[src/rtl/nand4_exerciser.sv]
// Stimulus/response checker for a 4-input NAND gate: walks all 16 input
// vectors on start, compares X_in against ~&vec and reports errors.
module nand4_exerciser #(
  parameter int SETTLE_CYCLES = 2,
  parameter int WAIT_W        = 8
) (
  input  logic       clk,
  input  logic       rst_n,
  input  logic       start,
  input  logic       X_in,
  output logic       A,
  output logic       B,
  output logic       C,
  output logic       D,
  output logic       busy,
  output logic       done,
  output logic       pass,
  output logic [4:0] err_count,
  output logic       fail_valid,
  output logic [3:0] fail_vec
);

  // start is a level request, not a valid/ready pair: it is accepted on any
  // rising edge where the FSM is in IDLE and dropped otherwise (never queued).

  localparam logic [1:0] S_IDLE   = 2'd0;
  localparam logic [1:0] S_SETTLE = 2'd1;
  localparam logic [1:0] S_SAMPLE = 2'd2;
  localparam logic [1:0] S_DONE   = 2'd3;

  localparam logic [WAIT_W-1:0] WAIT_LAST = WAIT_W'(SETTLE_CYCLES - 1);

  logic [1:0]        state;
  logic [3:0]        vec;
  logic [3:0]        drive;
  logic [WAIT_W-1:0] wait_cnt;
  logic              expected;
  logic              mismatch;

  // Gate pins come straight from a register so they never glitch.
  assign {A, B, C, D} = drive;

  assign expected = ~&vec;
  assign mismatch = (X_in != expected);

  always_ff @(posedge clk) begin
    if (!rst_n) begin
      state      <= S_IDLE;
      vec        <= 4'd0;
      drive      <= 4'd0;
      wait_cnt   <= '0;
      busy       <= 1'b0;
      done       <= 1'b0;
      pass       <= 1'b0;
      err_count  <= 5'd0;
      fail_valid <= 1'b0;
      fail_vec   <= 4'd0;
    end else begin
      case (state)
        S_IDLE: begin
          if (start) begin
            vec        <= 4'd0;
            drive      <= 4'd0;
            wait_cnt   <= '0;
            err_count  <= 5'd0;
            fail_valid <= 1'b0;
            fail_vec   <= 4'd0;
            done       <= 1'b0;
            pass       <= 1'b0;
            busy       <= 1'b1;
            state      <= S_SETTLE;
          end
        end
        S_SETTLE: begin
          if (wait_cnt == WAIT_LAST) begin
            state <= S_SAMPLE;
          end else begin
            wait_cnt <= wait_cnt + 1'b1;
          end
        end
        S_SAMPLE: begin
          if (mismatch) begin
            err_count <= err_count + 5'd1;
            if (!fail_valid) begin
              fail_vec   <= vec;
              fail_valid <= 1'b1;
            end
          end
          if (vec == 4'd15) begin
            state <= S_DONE;
          end else begin
            // drive tracks vec so the next vector appears on the pins now
            vec      <= vec + 4'd1;
            drive    <= vec + 4'd1;
            wait_cnt <= '0;
            state    <= S_SETTLE;
          end
        end
        S_DONE: begin
          busy  <= 1'b0;
          done  <= 1'b1;
          pass  <= (err_count == 5'd0);
          state <= S_IDLE;
        end
        default: state <= S_IDLE;
      endcase
    end
  end

endmodule

[config.mk]
export PLATFORM = asap7
export DESIGN_NAME = nand4_exerciser
export DESIGN_NICKNAME = d
export VERILOG_FILES = /design/src/rtl/nand4_exerciser.sv
export SDC_FILE = /design/constraint.sdc
export NUM_CORES = 1
export LEC_CHECK = 0
export ABC_CLOCK_PERIOD_IN_PS = 240
export BUFFER_PORTS_ARGS = -buffer_cell BUFx4_ASAP7_75t_R
export CAP_MARGIN = 20
export CORE_ASPECT_RATIO = 2
export CORE_MARGIN = 1
export CORE_UTILIZATION = 55
export CORNER = BC
export DETAILED_ROUTE_END_ITERATION = 6
export GPL_ROUTABILITY_DRIVEN = 1
export GPL_TIMING_DRIVEN = 0
export HOLD_SLACK_MARGIN = 8.0
export PLACE_DENSITY = 0.77
export SLEW_MARGIN = 40
export SYNTH_ARGS = -nofsm -noshare
export SYNTH_HDL_FRONTEND = slang
export SYNTH_SLANG_ARGS = --single-unit
[constraint.sdc]
# times in ps, capacitances in fF
create_clock -name clk -period 240 [get_ports clk]
set_input_delay 12 -clock clk [delete_from_list [all_inputs] [get_ports clk]]
set_output_delay 12 -clock clk [all_outputs]
set_load 1 [all_outputs]
[asap7_excerpts/config.mk]
# Excerpt of asap7/config.mk
# The design's config.mk overrides what is set with ?=.
export DONT_USE_CELLS          = *x1p*_ASAP7* *xp*_ASAP7*
export DONT_USE_CELLS          += SDF* ICG*
export PLACE_DENSITY ?= 0.60
export MIN_ROUTING_LAYER       ?= M2
export MIN_CLK_ROUTING_LAYER   ?= M4
export MAX_ROUTING_LAYER       ?= M7
[asap7_excerpts/tech.lef]
# Excerpt of asap7/lef/asap7_tech_1x_201209.lef
LAYER M1
  TYPE ROUTING ;
  DIRECTION VERTICAL ;
  PITCH 0.036 ;
  WIDTH 0.018 ;
END M1
LAYER M2
  TYPE ROUTING ;
  DIRECTION HORIZONTAL ;
  WIDTH 0.018 ;
  PITCH 0.045 0.036 ;
END M2
LAYER M3
  TYPE ROUTING ;
  DIRECTION VERTICAL ;
  PITCH 0.036 ;
  WIDTH 0.018 ;
END M3
LAYER M4
  TYPE ROUTING ;
  DIRECTION HORIZONTAL ;
  PITCH 0.048 ;
  WIDTH 0.024 ;
END M4
LAYER M5
  TYPE ROUTING ;
  DIRECTION VERTICAL ;
  PITCH 0.048 ;
  WIDTH 0.024 ;
END M5
LAYER M6
  TYPE ROUTING ;
  DIRECTION HORIZONTAL ;
  PITCH 0.064 ;
  WIDTH 0.032 ;
END M6
LAYER M7
  TYPE ROUTING ;
  DIRECTION VERTICAL ;
  PITCH 0.064 ;
  WIDTH 0.032 ;
  TYPE ROUTING ;
  DIRECTION VERTICAL ;
END M7
# Excerpt of asap7/lef/asap7sc7p5t_28_R_1x_220121a.lef
SITE asap7sc7p5t
  CLASS CORE ;
  SIZE 0.054 BY 0.270 ;
END asap7sc7p5t
[asap7_excerpts/setRC.tcl]
# Excerpt of asap7/setRC.tcl
# Resistance in kohm and capacitance in fF, per um of wire. Final timing uses extracted values instead.
set_layer_rc -layer M2 -resistance 4.62311E-02 -capacitance 1.84542E-01
set_layer_rc -layer M3 -resistance 3.63251E-02 -capacitance 1.53955E-01
set_layer_rc -layer M4 -resistance 2.03083E-02 -capacitance 1.89434E-01
set_layer_rc -layer M5 -resistance 1.93005E-02 -capacitance 1.71593E-01
set_layer_rc -layer M6 -resistance 1.18619E-02 -capacitance 1.76146E-01
set_layer_rc -layer M7 -resistance 1.25311E-02 -capacitance 1.47030E-01
set_wire_rc -signal -resistance 3.23151E-02 -capacitance 1.73323E-01
set_wire_rc -clock -resistance 5.13971E-02 -capacitance 1.44549E-01
[asap7_excerpts/cells.lib]
/* An excerpt, not the whole library; the values are those that the flow read. It holds, for a
   selection of cell families, the type with the most instances after synthesis (run 1). Some cells
   of the worst setup path after layout (run 1) are included. Delay tables are given for some arcs
   of that path, cut to the rows and columns near its slews and loads. Further tables are examples,
   with their first few index points only. All files have the units and conditions of the first.
   Other cells, attributes and tables are omitted. */
/* asap7/lib/NLDM/asap7sc7p5t_INVBUF_RVT_FF_nldm_220122.lib.gz */
library (asap7sc7p5t_INVBUF_RVT_FF_nldm_211120) {
  delay_model : table_lookup;
  capacitive_load_unit (1,ff);
  leakage_power_unit : "1pW";
  time_unit : "1ps";
  voltage_unit : "1V";
  nom_temperature : 0;
  nom_voltage : 0.77;
  operating_conditions (PVT_0P77V_0C) {
    process : 1;
    temperature : 0;
    voltage : 0.77;
  }
  lu_table_template (delay_template_7x7_x1) {
    variable_1 : input_net_transition;
    variable_2 : total_output_net_capacitance;
  }
  cell (BUFx6f_ASAP7_75t_R) {
    area : 0.1458;
    pin (Y) {
      direction : output;
      function : "A";
      max_capacitance : 184.32;
      timing () {
        related_pin : "A";
        timing_sense : positive_unate;
        timing_type : combinational;
        cell_fall (delay_template_7x7_x1) {
          index_1 ("10, 20");
          index_2 ("2.88, 5.76, 11.52");
          values ( \
            "13.3651, 14.9841, 17.745", \
            "16.4406, 18.0847, 20.795" \
          );
        }
      }
    }
    pin (A) {
      direction : input;
      capacitance : 1.33316;
    }
  }
  cell (INVx1_ASAP7_75t_R) {
    area : 0.04374;
    leakage_power () {
      value : 32.6162;
    }
    pin (Y) {
      direction : output;
      function : "!A";
      max_capacitance : 46.08;
    }
    pin (A) {
      direction : input;
      capacitance : 0.683716;
    }
  }
}
/* asap7/lib/NLDM/asap7sc7p5t_OA_RVT_FF_nldm_211120.lib.gz */
library (asap7sc7p5t_OA_RVT_FF_nldm_211120) {
  lu_table_template (delay_template_7x7_x1) {
    variable_1 : input_net_transition;
    variable_2 : total_output_net_capacitance;
  }
  cell (OA21x2_ASAP7_75t_R) {
    area : 0.10206;
    leakage_power () {
      value : 118.393;
    }
    pin (Y) {
      direction : output;
      function : "(A1 * B) + (A2 * B)";
      max_capacitance : 92.16;
    }
    pin (A1) {
      direction : input;
      capacitance : 0.618357;
    }
    pin (A2) {
      direction : input;
      capacitance : 0.64849;
    }
    pin (B) {
      direction : input;
      capacitance : 0.636321;
    }
  }
  cell (OA31x2_ASAP7_75t_R) {
    area : 0.2187;
    pin (Y) {
      direction : output;
      function : "(A1 * B1) + (A2 * B1) + (A3 * B1)";
      max_capacitance : 92.16;
      timing () {
        related_pin : "A3";
        timing_sense : positive_unate;
        timing_type : combinational;
        cell_rise (delay_template_7x7_x1) {
          index_1 ("5, 10, 20");
          index_2 ("1.44, 2.88, 5.76");
          values ( \
            "18.4112, 21.1719, 25.6701", \
            "19.6394, 22.3431, 26.8892", \
            "22.4587, 25.1474, 29.6834" \
          );
        }
      }
    }
    pin (A1) {
      direction : input;
      capacitance : 0.976859;
    }
    pin (A2) {
      direction : input;
      capacitance : 0.981166;
    }
    pin (A3) {
      direction : input;
      capacitance : 1.15869;
    }
    pin (B1) {
      direction : input;
      capacitance : 0.556164;
    }
  }
}
/* asap7/lib/NLDM/asap7sc7p5t_SIMPLE_RVT_FF_nldm_211120.lib.gz */
library (asap7sc7p5t_SIMPLE_RVT_FF_nldm_250407) {
  lu_table_template (delay_template_7x7) {
    variable_1 : input_net_transition;
    variable_2 : total_output_net_capacitance;
  }
  cell (AND4x2_ASAP7_75t_R) {
    area : 0.11664;
    pin (Y) {
      direction : output;
      function : "(A * B * C * D)";
      max_capacitance : 92.16;
      timing () {
        related_pin : "C";
        timing_sense : positive_unate;
        timing_type : combinational;
        cell_rise (delay_template_7x7) {
          index_1 ("20, 40, 80");
          index_2 ("1.44, 2.88");
          values ( \
            "28.2123, 31.4812", \
            "30.7819, 34.1187", \
            "34.9204, 38.3055" \
          );
        }
      }
    }
    pin (A) {
      direction : input;
      capacitance : 0.656848;
    }
    pin (B) {
      direction : input;
      capacitance : 0.613642;
    }
    pin (C) {
      direction : input;
      capacitance : 0.611367;
    }
    pin (D) {
      direction : input;
      capacitance : 0.629098;
    }
  }
  cell (NOR2x1_ASAP7_75t_R) {
    area : 0.08748;
    cell_leakage_power : 45.8729;
    leakage_power () {
      value : 45.8729;
    }
    pin (Y) {
      direction : output;
      function : "(!A * !B)";
      max_capacitance : 46.08;
    }
    pin (A) {
      direction : input;
      capacitance : 1.08944;
    }
    pin (B) {
      direction : input;
      capacitance : 1.10419;
    }
  }
  cell (OR3x1_ASAP7_75t_R) {
    area : 0.08748;
    cell_leakage_power : 72.8067;
    leakage_power () {
      value : 72.8067;
    }
    pin (Y) {
      direction : output;
      function : "(A) + (B) + (C)";
      max_capacitance : 46.08;
    }
    pin (A) {
      direction : input;
      capacitance : 0.653695;
    }
    pin (B) {
      direction : input;
      capacitance : 0.613187;
    }
    pin (C) {
      direction : input;
      capacitance : 0.646268;
    }
  }
  cell (XNOR2x1_ASAP7_75t_R) {
    area : 0.17496;
    pin (Y) {
      direction : output;
      function : "(A * B) + (!A * !B)";
      max_capacitance : 46.08;
      timing () {
        related_pin : "B";
        timing_sense : non_unate;
        timing_type : combinational;
        cell_rise (delay_template_7x7) {
          index_1 ("10, 20, 40");
          index_2 ("2.88, 5.76");
          values ( \
            "14.3929, 21.7887", \
            "16.782, 24.187", \
            "20.5617, 28.8471" \
          );
        }
      }
    }
    pin (A) {
      direction : input;
      capacitance : 1.68122;
    }
    pin (B) {
      direction : input;
      capacitance : 1.69924;
    }
  }
}
/* asap7/lib/NLDM/asap7sc7p5t_SEQ_RVT_FF_nldm_220123.lib */
library (asap7sc7p5t_SEQ_RVT_FF_nldm_220123) {
  lu_table_template (delay_template_7x7) {
    variable_1 : input_net_transition;
    variable_2 : total_output_net_capacitance;
  }
  power_lut_template (passive_power_template_7x1) {
    variable_1 : input_transition_time;
  }
  cell (DFFHQNx1_ASAP7_75t_R) {
    area : 0.2916;
    leakage_power () {
      value : 150.698;
    }
    pin (QN) {
      direction : output;
      function : "IQN";
      max_capacitance : 46.08;
      timing () {
        related_pin : "CLK";
        timing_sense : non_unate;
        timing_type : rising_edge;
        cell_fall (delay_template_7x7) {
          index_1 ("10, 20, 40");
          index_2 ("0.72, 1.44, 2.88");
          values ( \
            "33.746, 37.3171, 43.095", \
            "36.461, 40.0331, 45.8049", \
            "40.3932, 43.9543, 49.7248" \
          );
        }
      }
    }
    pin (CLK) {
      direction : input;
      capacitance : 0.52201;
      internal_power () {
        when : "(!D * !QN)";
        fall_power (passive_power_template_7x1) {
          index_1 ("5, 10");
          values ( \
            "0.729938, 0.724046" \
          );
        }
      }
    }
    pin (D) {
      direction : input;
      capacitance : 0.62135;
    }
    ff (IQN,IQNN) {
      clocked_on : "CLK";
      next_state : "!D";
    }
  }
}
* After elaboration in Yosys (flattened, before gate mapping)
Cells that the tools add are included.
Word-level totals: register bits after elaboration 27, input bits 4, output and inout bits 17, word-level logic and storage cells 61
Cells by class: $add $sub $neg 3, eq/ne operators 12, muxes and demuxes 24, reduce and logical (&&, ||, !) cells 13
Operators by type and width (count):
- $mux W8 | 3
- $pmux W8 S3 | 1
- $mux W4 | 4
- $pmux W4 S2 | 2
- $ne A2 B2 Y1 const B | 6
- $reduce_and A4 Y1 | 3
- $mux W5 | 2
- $pmux W5 S2 | 1
- $add A8 B1 Y8 const B | 1
- $eq A8 B1 Y1 const B | 1
- $pmux W1 S2 | 4
- $pmux W2 S4 | 1
- $mux W2 | 3
- $reduce_and A3 Y1 | 2
- $add A5 B1 Y5 const B | 1
- $logic_not A5 Y1 | 1
- $add A4 B1 Y4 const B | 1
- $eq A2 B2 Y1 const B | 2
- $eq A4 B4 Y1 const B | 1
- $reduce_and A2 Y1 | 2
- $reduce_bool A2 Y1 | 2
- $mux W1 | 3
- $reduce_bool A3 Y1 | 1
- $eq A2 B1 Y1 const B | 1
- 3 further kinds | 3

* Longest topological paths before layout
Gate-level depths: netlist (run 1).
depth after elaboration 5, mapped depth 7, depth with buffers taken out 5

* Worst setup path after synthesis (run 1)
No wires, ideal clock.
path type register -> register, start point register drive[2] (netlist name), end point register err_count[2], library setup time 9.1 ps, arrival 187.8 ps, required time 230.9 ps, slack 43.1 ps, cell stages (with the launch flop) 7, path buffers 1, period minus slack after synthesis 196.9 ps, cells stage by stage DFFHQNx1 > BUFx6f > OR4x2 > XNOR2x1 > AO21x2 > AND5x1 > AO221x2
RTL lines:
- end signal: assignment | RTL line 83 | err_count <= err_count + 5'd1;
- end: declaration | RTL line 18 | output logic [4:0] err_count,

* Cells and area after synthesis (run 1), for the excerpt's cell types
Instances and area:
- INVx1 | count 29, area of all instances 1.268 µm²
- DFFHQNx1 | count 27, area of all instances 7.873 µm²
- OA21x2 | count 15, area of all instances 1.531 µm²
- NOR2x1 | count 14, area of all instances 1.225 µm²
- OR3x1 | count 13, area of all instances 1.137 µm²
- AND4x2 | count 3, area of all instances 0.350 µm²
- OA31x2 | count 1, area of all instances 0.219 µm²
- XNOR2x1 | count 1, area of all instances 0.175 µm²
- BUFx6f | count 1, area of all instances 0.146 µm²
- other types (24) | count 81, area of all instances 8.646 µm²
- total | count 185, area of all instances 22.570 µm²

* Slew, load and delay along the final worst setup path (run 1)
Extracted parasitics: loads include the wires, and delays are computed at the effective capacitance, not at the whole load.
Launch: path type register -> register, launch clock arrival 38.7 ps
Arc by arc:
- DFFHQNx1 | arc CLK to QN, transitions rise to fall, wire delay to the input 0.0 ps, input transition 34.8 ps, output load 1.37 fF, cell delay 42.6 ps
- BUFx6f | arc A to Y, transitions fall to fall, wire delay to the input 0.1 ps, input transition 16.9 ps, output load 6.43 fF, cell delay 17.1 ps
- OR4x2 | arc D to Y, transitions fall to fall, wire delay to the input 1.0 ps, input transition 9.9 ps, output load 5.22 fF, cell delay 39.6 ps
- XNOR2x1 | arc B to Y, transitions fall to rise, wire delay to the input 0.6 ps, input transition 23.2 ps, output load 5.23 fF, cell delay 23.3 ps
- AO21x2 | arc A1 to Y, transitions rise to rise, wire delay to the input 0.5 ps, input transition 37.4 ps, output load 5.53 fF, cell delay 26.3 ps
- AND4x2 | arc C to Y, transitions rise to rise, wire delay to the input 0.6 ps, input transition 21.4 ps, output load 1.29 fF, cell delay 28.0 ps
- OA31x2 | arc A3 to Y, transitions rise to rise, wire delay to the input 0.1 ps, input transition 11.5 ps, output load 0.73 fF, cell delay 18.7 ps
End of the path: arrival 237.4 ps, required time 271.4 ps, slack 34.0 ps

==> results.md, run 1 <==
- The areal power density over the cells is around 13000 nW/µm².
- The average size of a mapped cell is 0.1220 µm².
- The endpoint of the worst register-to-register path is err_count[4]$_SDFFE_PN0P_.
- For the worst flop-to-flop path, the logic depth is 6.
- The worst-path maximum fanout is 7.
- The first TritonRoute pass finished after 4 iterations.
- Across all setup checks in the final design, the least slack found is 33.97 ps.
- Dividing the final minimum period by the clock period gives 0.8585.
- The final antenna diode count is 0.
- Entering global routing, the biggest net connects 16 pins.
- The number of max-slew violations in the final report is 0.
- The first element of the critical path is drive[2]$_SDFFE_PN0P_.
- The die is 6.529 µm wide.
- The classification of the worst setup path is flop to flop.
- The launching element type of the critical path is a flop.
- The run finished with clean final reports.
- For this configuration, the core starts out at a cell density of 0.5652.
- The number of endpoints failing setup at the final stage is 0.
- The reg-to-reg startpoint is drive[2]$_SDFFE_PN0P_.
- The most used flip-flop cell after synthesis is DFFHQNx1.
- Across the run, the number of max-cap violations was 0.
- The critical path ends at err_count[4]$_SDFFE_PN0P_.
- The number of CTS-inserted buffers is 3.
- For this run, the number of Yosys warnings is 1.
- The routed design has between 400 and 500 µm of wire.
- The worst pin sits at a relative slew slack of 0.7797.
- Before CTS, the worst setup slack after placement is 34.93 ps.
- The compound-cell area share of the yosys netlist is 0.2597.
- The violation count after the first detailed-route iteration is 37.
- The global-route wire length before repair is 715 µm.
- The full die area is ~72 µm².
- The setup clock skew after layout is 3.655 ps.
- The share of flip-flops with an asynchronous set or reset is 0.
- The slack of the worst reg-to-reg path is 34 ps.
- After synthesis the netlist holds a flip-flop and latch count of 27.
- The xor/xnor cell area share of the yosys netlist is 0.007752.
- Of the total synthesized cell area, the portion taken by full adders, half adders and majority gates is 0.
- Of the post-synthesis cell area, the dominant cell type holds 0.3488.
- The clock tree buffer depth is 2.
- The estimated wirelength of the detail-placed design is 333.1 µm.
- The cell area after synthesis is 22.57 µm².
- Dividing the detail-routed wire length by the instance count gives 1.567 µm.
- The routed layout has between 1500 and 2000 vias.
- The H-tree level count is 1.
- The cell type with the highest aggregate area in the netlist is DFFHQNx1.
- The sequential area share after synthesis is 0.3488.
- For this run, the total global-route usage over all layers was measured as 0.07629.
- Input and output buffers added on the ports amount to 20.
- Setup repair after global routing left no endpoint under its margin.
- The number of gates resized after CTS is 0.
- The number of nets in the synthesized netlist is roughly 190.
- The total overflow left after global routing is 0.
- The peak ir drop on the vdd network is 5.143 mV.
- The post-route antenna net violation count is 0.
- Ranked by total cell area, the synthesized netlist is headed by DFFHQNx1 35%, OA21x2 6.8%, INVx1 5.6%.
- The upper clock frequency limit is 4854 MHz.
- The clock net in this run drives a total of 27 sinks.
- The net count of the finished layout is 216.
- In this run the static leakage power is 16.87 nW.
- The endpoint required time on the critical path is between 200 and 300 ps.
- The detail-routed via count per cell is about 6.
- The synthesized netlist cell count is 185.
- The path class of the tightest hold or removal check is primary input to flop.
- The cell sitting at the root of the clock tree is a BUFx2.
- The routed design could run at a clock period as short as a little over 200 ps.
- The commonest cells after synthesis are 29 x INVx1, 27 x DFFHQNx1, 15 x OA21x2, 14 x NOR2x1, 13 x OR3x1.
- TritonCTS built the clock tree.
- The height of the die is 11.06 µm.
- The via count of the first global-routing pass is roughly 1700.
- Clock-pin slew was measured on the worst setup and hold paths at 35 ps.
- For this design the top-level I/O count stands at 21.
- The transition time at the pin with the least slew margin is 70.51 ps.
- The weighted congestion at the end of routability-driven global placement is 0.5419.
- For the worst setup path, the data arrival time is about 240 ps.
- STA classifies the critical path endpoint as a flop.
- Compared with the post-synthesis result, the final layout area differs by 20.22%.
- The number of design rule violations left after detail routing is 0.
- The fraction of final layout cells sized beyond drive strength 1 is 0.3649.
- The floorplan has 33 rows.
- The count of final hold-check violations was 0.
- The number of distinct standard cells referenced by the synthesized netlist is 33.
- The placeable core region is 39.93 µm².
- The most frequent cell after synthesis is INVx1.
- The simple logic cell fraction of the synthesized area is 0.2913.
- The clock latency on the worst-skew pair is 39 ps.
- By area, the combinational part of the netlist is dominated by simple AND/OR/NAND/NOR gates.
- After routing, the total negative slack on setup checks comes to 0 ps.
[report_power, final]
part	switching [mW]	internal (mW)
Clock	0.0537	0.0457
Combinational	0.0474	0.0341
Sequential	0.00467	0.177
[worst max-delay path: stages (launching register included)]
cell	delay, ps
DFFHQNx1	43
BUFx6f	17
OR4x2	40
XNOR2x1	23
AO21x2	26
AND4x2	28
OA31x2	19
[how the worst min path moves through the flow]
stage               startpoint                   endpoint  slack [ps]  cells after the start
global route             rst_n  err_count[2]$_SDFFE_PN0P_          10                      3
floorplan                rst_n  err_count[2]$_SDFFE_PN0P_          22                      1
finish                   rst_n  err_count[2]$_SDFFE_PN0P_          12                      3
global placement         rst_n  err_count[2]$_SDFFE_PN0P_          43                      2
detailed placement       rst_n  err_count[2]$_SDFFE_PN0P_          43                      2
CTS                      start      drive[3]$_SDFFE_PN0P_           8                      3
[cell type report]
type                       instances  area, µm²
fill                             221      12.80
multi-input combinational        119      12.61
sequential                        27      7.873
timing repair buffer              22      2.187
tap                               66      1.925
inverter                          29      1.268
buffer                            10     0.8165
clock buffer                       4     0.4520
[per-layer routing]
metal  up-vias  wire, µm  track usage
M6           0         0            0
M2         915       148       0.1326
M3          59       248       0.1824
M7           -         0            0
M5           0        17      0.03141
M1         695         -            -
M4          18        19      0.01705
[sequential cells by signal (all words and copies together) (netlist names)]
signal / count
busy: 1
done: 1
drive: 4
err_count: 5
fail_valid: 1
fail_vec: 4
pass: 1
state: 2
wait_cnt: 8
[what timing repair did]
action	4_1_cts	5_1_grt
hold buffers	1	1
endpoints found under the hold margin	3	1
setup buffers	0	0
[through the flow]
stage	cell area (µm²)	hold slack [ps]	std cells	power, mW	util
after floorplan	22.57	22.37	185	0.2530	-
after global placement	26.54	42.82	271	0.2685	0.6645
after detailed placement	26.54	42.81	271	0.2691	0.6645
after CTS	27.06	8.045	276	0.3624	0.6776
after global routing	27.13	10.36	277	0.3711	0.6794
final	27.13	11.54	277	0.3627	0.6794
[layout by cell type (no fill, tap or decap), types with 2 or more instances in the layout]
cell type   n
INVx1      29
DFFHQNx1   27
BUFx4      20
OA21x2     15
NOR2x1     14
BUFx2      13
OR3x1      13
AND2x2      9
AND3x1      8
AO21x1      8
OA211x2     6
AOI21x1     6
NAND2x1     6
OAI21x1     5
AND5x1      4
AND4x2      3
AND4x1      3
OR4x2       2
AOI211x1    2
OR2x2       2
AOI221x1    2
[kinds of logic after synthesis]
kind of cell	after synthesis
AND/OR/NAND/NOR	68
AO/OA/AOI/OAI	50
buffers and inverters	39
flip-flops	27
XOR/XNOR	1
Note: power is estimated with default switching activity, not from simulation.
==> run 2, diff against run 1 <==
--- a/config.mk
+++ b/config.mk
@@ -12,6 +12,7 @@
 export CORE_MARGIN = 1
 export CORE_UTILIZATION = 55
 export CORNER = BC
+export CTS_BUF_LIST = BUFx16f_ASAP7_75t_R
 export DETAILED_ROUTE_END_ITERATION = 6
 export GPL_ROUTABILITY_DRIVEN = 1
 export GPL_TIMING_DRIVEN = 0
==> run 2 against run 1 <==
Compared with the run above:
- non-clock buffer count down 2
- fmax up 0.81%
- design area up 1.6%
- first-iteration DRC count down 14%
- worst hold slack better by 0.48 ps
- core utilization rose by 1.1 points
- combinational power shrank 0.7%
- clock power up 81%
- power is 23% higher
- cell count is 0.72% lower
- register-to-register slack improved by 2 ps
==> results.md, run 2 (synthesis results as in run 1) <==
- The run finished with clean final reports.
- The filler-free cell count of the finished design is roughly 280.
- The overall track demand over capacity in global routing is 0.07739.
- The reported leakage power is around 17 nW.
- The number of hold buffers added after CTS was 0.
- Entering global routing, the biggest net connects 16 pins.
- Across the run, the number of max-cap violations was 0.
- The fraction of final layout cells sized beyond drive strength 1 is 0.3589.
- The most common cell after layout, fill and taps aside is INVx1.
- The slack of the worst reg-to-reg path is 36 ps.
- The areal power density over the cells is about 16000 nW/µm².
- From left edge to right edge, the die measures 6.529 µm.
- The sum of negative setup slack is 0 ps.
- The global-route wire length before repair is 726 µm.
- TritonCTS built the clock tree.
- The number of design rule violations left after detail routing is 0.
- In this run the deepest clock path goes through 2 buffers.
- The number of max-slew violations in the final report was 0.
- The worst-path maximum fanout is 7.
- The height of the die is 11.06 µm.
- The number of gates resized after CTS is 0.
- The H-tree level count is 1.
- In this run the worst hold path is classified as primary input to flop.
- The peak ir drop on the vdd network is roughly 8.3 mV.
- The floorplan step defined a die boundary enclosing 72.20 µm².
- The via count of the routed design is 1676.
- The worst pin sits at a relative slew slack of 0.7791.
- In the routed layout, each cell is associated on average with a via count of 6.095.
- The total buffers and inverters traversed by the critical path is 1.
- For this design the top-level I/O count stands at 21.
- The flip-flop count of the largest register, all copies and words added is 8.
- The register with the most flip-flops is wait_cnt.
- The count of final hold-check violations is 0.
- At the worst endpoint, the required time is 266 ps.
- The average detailed-routed wire length per instance is between 1.5 and 2 µm.
- The total overflow left after global routing is 0.
- The share of total power dissipated in sequential elements is 0.413.
- At the worst endpoint, the arrival time is between 200 and 250 ps.
- Of the total power, combinational logic draws 0.182.
- The critical path is of the flop to flop type.
- The switching share of total power is 0.2620.
- The top cell types in the final layout, fill and taps aside, are 29 x INVx1, 27 x DFFHQNx1, 20 x BUFx4, 15 x OA21x2, 14 x NOR2x1.
- After clock tree synthesis, the clock-pin slew on the worst setup and hold paths is roughly 10 ps.
- The post-detailed-routing wire length is 439 µm.
- Summing all flip-flop and latch instances after layout gives between 7 and 8 µm².
- The count of clock tree sinks is 27.
- Setup repair after global routing left no endpoint under its margin.
- The critical path's top delay family is simple AND/OR/NAND/NOR gates.
- The multi-input combinational cells in the finished layout cover a total of 12.61 µm².
- The via count of the first global-routing pass is approximately 1700.
- The switching power of the nets is between 0.1 and 0.15 mW.
- The final antenna diode count is 0.
- The endpoint type of the worst setup path is a flop.
- In the final layout, the registers with the most flip-flops are wait_cnt x8, err_count x5.
- The share of total power dissipated in the clock network is 0.405.
- The clock reaches the later pin of the worst-skew pair after between 20 and 30 ps.
- Static timing analysis puts the maximum clock frequency at 4893 MHz.
- Detailed placement ended at an HPWL of 333.1 µm.
- The net total in the final layout is 214.
- The completed layout was analyzed and its total power is 0.4450 mW.
- The clock arrives with approximately 1.7 ps of skew.
- The placeable core region is 39.93 µm².
- The number of CTS-inserted buffers is 3.
- The critical path's largest stage delay is 40 ps.
- The final critical delay including setup and external delays is 204.4 ps.
- The pre-antenna-repair detailed-routing pass consisted of 4 iterations.
- The cell row count is 33.
- The slowest cell on the critical path is OR4x2.
- The tree is rooted in a BUFx16f.
- The transition time at the pin with the least slew margin is ~71 ps.
- The area overhead of the layout relative to synthesis is 22.09%.
- The signal on the critical path passes through BUFx6f > OR4x2 > XNOR2x1 > AO21x2 > AND5x1 > AO221x2.
- The post-route antenna net violation count is 0.
- The number of placed instances, taps included, is 271.
- STA classifies the critical path startpoint as a flop.
- Fill cells in the final layout number 221.
- Dividing the final minimum period by the clock period gives 0.8516.
- Cell internal power was estimated by the tool at 0.3284 mW.
- Setup violations remaining at the end of the flow were counted as 0.
- The congestion estimate from routability-driven global placement came to between 0.5 and 0.6.
- Input and output buffers added on the ports amount to 20.
- The number of setup buffers added after CTS is 0.
- The initial core utilization is 0.5652.
- The violation count after the first detailed-route iteration is 32.
-- run 2: cell count changes in the layout (fill, tap and decap cells not counted) --
cell / change
BUFx2: -5
BUFx16f: +3
BUFx12: -1
INVx2: +1
-- run 2: layout make-up --
| class | count | share of cell area |
|---|---|---|
| multi-input cells | 119 | 0.4577 |
| flip-flops and latches | 27 | 0.2857 |
| repair buffers | 20 | 0.07407 |
| well taps | 66 | 0.06984 |
| inverters | 29 | 0.04603 |
| clock buffers | 3 | 0.03492 |
| plain buffers | 10 | 0.02963 |
| clock inverters | 1 | 0.002116 |
-- run 2: final timing paths --
check,startpoint,end,depth (start not counted)
worst min register to register,drive[3]$_SDFFE_PN0P_,drive[3]$_SDFFE_PN0P_,1
worst max-delay path,drive[2]$_SDFFE_PN0P_,err_count[2]$_SDFFE_PN0P_,6
worst min-delay path,rst_n,err_count[2]$_SDFFE_PN0P_,2
worst max register to register,drive[2]$_SDFFE_PN0P_,err_count[2]$_SDFFE_PN0P_,6
-- run 2: per-stage QoR --
| step | util | hold WS (ps) | setup WS [ps] | area, µm² |
|---|---|---|---|---|
| final | 0.6900 | 12.02 | 35.62 | 27.56 |
| after global routing | 0.6900 | 12.02 | 33.07 | 27.56 |
| after CTS | 0.6900 | 11.26 | 38.05 | 27.56 |
| after detailed placement | 0.6645 | 42.81 | 34.93 | 26.54 |
| after global placement | 0.6645 | 42.82 | 35.87 | 26.54 |
| after floorplan | - | 22.37 | 43.12 | 22.57 |
-- run 2: metal layers --
metal / wire length [µm] / vias up / global-route usage / part of all wire
M4: 23 / 16 / 0.01587 / 0.052
M1: - / 691 / - / -
M2: 146 / 895 / 0.1348 / 0.33
M3: 253 / 74 / 0.1875 / 0.58
M6: 0 / 0 / 0 / 0
M7: 0 / - / 0 / 0
M5: 16 / 0 / 0.02970 / 0.036
-- run 2: power groups by stage --
| stage | clock, mW | sequential (mW) | combinational (mW) |
|---|---|---|---|
| after floorplan | 0 | 0.188 | 0.0653 |
| after global placement | 0 | 0.188 | 0.0803 |
| after detailed placement | 0 | 0.188 | 0.0808 |
| after CTS | 0.181 | 0.184 | 0.0812 |
| after global routing | 0.184 | 0.184 | 0.0845 |
| final | 0.180 | 0.184 | 0.0810 |
==> run 3, diff against run 2 <==
--- a/config.mk
+++ b/config.mk
@@ -18,6 +18,7 @@
 export GPL_TIMING_DRIVEN = 0
 export HOLD_SLACK_MARGIN = 8.0
 export PLACE_DENSITY = 0.77
+export RECOVER_POWER = 50
 export SLEW_MARGIN = 40
 export SYNTH_ARGS = -nofsm -noshare
 export SYNTH_HDL_FRONTEND = slang
==> run 3 against run 2 <==
Compared with the run above:
- cell count stayed put
- routed wire length is 1.6% higher
- count of clock-buffer cells in the layout stayed put
- first-iteration DRC count is 13% higher
- core utilization is 0.66 points lower
- clock skew is 0.28 ps higher
- non-clock buffer count stayed put
- largest power group unchanged
- largest cell class unchanged
- die area stayed put
- global-route usage stayed put
- via count is 2.7% higher
- sequential power hardly changed
==> results.md, run 3 (synthesis results as in run 1) <==
- The detailed router finished its first iteration with 36 violations.
- The average detailed-routed wire length per instance is 1.622 µm.
- The floorplan step set the die height to 11.06 µm.
- 21 I/O pins were placed.
- The detailed-router iteration count before antenna repair is 2.
- The transition time at the pin with the least slew margin is between 70 and 80 ps.
- The launching element type of the critical path is a flop.
- In this run the worst hold path is classified as primary input to flop.
- The register with the most flip-flops is wait_cnt.
- The sum of negative setup slack is 0 ps.
- The total global routing overflow is 0.
- The post-detailed-routing wire length is 446 µm.
- The share of total power dissipated in the clock network is 0.405.
- The share of total power dissipated in combinational logic is 0.181.
- Max-cap violations in this run came to 0.
- The clock reaches the later pin of the worst-skew pair after 30 ps.
- The post-route antenna net violation count is 0.
- The full die area is 72.20 µm².
- The flow ran to the end, and the final reports show no timing, DRC or antenna violations.
- The net total in the final layout is 214.
- The number of design rule violations left after detail routing is 0.
- Cell internal power was estimated by the tool at between 0.3 and 0.4 mW.
- The worst-case headroom to the max-slew limit is 0.7791.
- The clock net in this run drives a total of 27 sinks.
- The weighted congestion at the end of routability-driven global placement is 0.5419.
- The initial core utilization is 0.5652.
- The number of endpoints failing setup at the final stage is 0.
- After clock tree synthesis, the clock-pin slew on the worst setup and hold paths is a little over 10 ps.
- The most common cell after layout, fill and taps aside is INVx1.
- The floorplan step set the die width to between 6 and 7 µm.
- The estimated wirelength of the detail-placed design is approximately 330 µm.
- At the worst endpoint, the arrival time is 239 ps.
- The CTS root buffer is BUFx16f.
- Power spread over the standard cell area amounts to 16270 nW/µm².
- The register with the most flip-flops in the layout has 8 of them.
- The port buffer count is 20.
- The switching share of total power is 0.2622.
- In the final layout, the registers with the most flip-flops are wait_cnt x8, err_count x5.
- In this run, post-CTS repair resized a total of 0 instances.
- The switching power of the nets is 0.1164 mW.
- Clock skew on the completed layout was measured at 2.003 ps.
- The cell row count is 33.
- The number of hold buffers added after CTS is 0.
- In this run the number of H-tree levels came out at 1.
- The pin count of the biggest net entering global routing is 16.
- The repair_antennas step left the layout with diodes totalling 0.
- The via count of the routed design is 1721.
- Setup repair after global routing left no endpoint under its margin.
- The final critical delay including setup and external delays is 210.1 ps.
- Across all register-to-register paths, the minimum setup slack is 30 ps.
- The peak ir drop on the vdd network is 8.327 mV.
- The endpoint type of the worst setup path is a flop.
- TritonCTS created 3 clock buffers.
- The clock tree buffer depth is 2.
- The TritonCTS clock tree is done.
- The worst setup path is of the flop to flop kind.
- In this run the static leakage power is 17.10 nW.
- In the layout the commonest cells are 29 x INVx1, 27 x DFFHQNx1, 20 x BUFx4, 15 x OA21x2, 14 x NOR2x1.
- In this run the worst path has a maximum fanout of 7.
- Derived from the worst setup path, the maximum achievable clock frequency is 4760 MHz.
- The fraction of final layout cells sized beyond drive strength 1 is 0.3541.
- The area overhead of the layout relative to synthesis is 20.93%.
- The share of power burned in registers is 0.413.
- The number of max-slew violations in the final report is 0.
- In the global route stage, overall resource usage came out at 0.07739.
- Dividing the final minimum period by the clock period gives 0.8754.
- The global-route wire length before repair is 726 µm.
- Using the TritonRoute via totals, the vias-per-cell ratio works out to 6.258.
- The count of final hold-check violations is 0.
- The endpoint required time on the critical path is between 200 and 300 ps.
- The placeable core region is 39.93 µm².
- The final core utilization is 0.6835.
- Buffers added to address setup during post-CTS repair amount to 0.
- The via count of the first global-routing pass is between 1500 and 2000.
run 3: cell type report:
type | instances | area, µm²
Buffer | 10 | 0.7290
Tap cell | 66 | 1.925
Clock inverter | 1 | 0.05832
Inverter | 29 | 1.268
Clock buffer | 3 | 0.9623
Timing Repair Buffer | 20 | 2.041
Sequential cell | 27 | 7.873
Fill cell | 223 | 12.64
Multi-Input combinational cell | 119 | 12.44
run 3: per-stage QoR:
stage | cells | hold slack [ps] | worst slack [ps] | cell area (µm²) | power [mW]
2_1_floorplan | 185 | 22.37 | 43.12 | 22.57 | 0.2530
3_3_place_gp | 271 | 42.82 | 35.87 | 26.54 | 0.2685
3_5_place_dp | 271 | 42.81 | 34.93 | 26.54 | 0.2691
4_1_cts | 275 | 11.26 | 38.05 | 27.56 | 0.4457
5_1_grt | 275 | 12.02 | 26.48 | 27.29 | 0.4519
6_report | 275 | 12.28 | 29.91 | 27.29 | 0.4441
run 3: power groups by stage:
stage	logic (mW)	clock network (mW)	registers (mW)
final	0.0805	0.180	0.184
after global routing	0.0838	0.184	0.184
after CTS	0.0812	0.181	0.184
after detailed placement	0.0808	0	0.188
after global placement	0.0803	0	0.188
after floorplan	0.0653	0	0.188
run 3: critical path: stages, from the launching register on:
cell      delay, ps
DFFHQNx1         53
AND4x1           26
AND5x1           45
NOR2x1           34
AO21x1           23
OA211x2          25
run 3: layer usage:
| metal | GRT usage | routed length (µm) | up-vias |
|---|---|---|---|
| M6 | 0 | 0 | 0 |
| M3 | 0.1875 | 259 | 62 |
| M7 | 0 | 0 | - |
| M5 | 0.02970 | 16 | 0 |
| M2 | 0.1348 | 152 | 953 |
| M4 | 0.01587 | 17 | 16 |
| M1 | - | - | 690 |
run 3: final timing paths:
kind	from	end	cells past startpoint
hold reg to reg	drive[3]$_SDFFE_PN0P_	drive[3]$_SDFFE_PN0P_	1
setup reg to reg	wait_cnt[5]$_SDFFE_PN0P_	wait_cnt[4]$_SDFFE_PN0P_	5
hold / removal	rst_n	err_count[2]$_SDFFE_PN0P_	2
setup / recovery	wait_cnt[5]$_SDFFE_PN0P_	wait_cnt[4]$_SDFFE_PN0P_	5
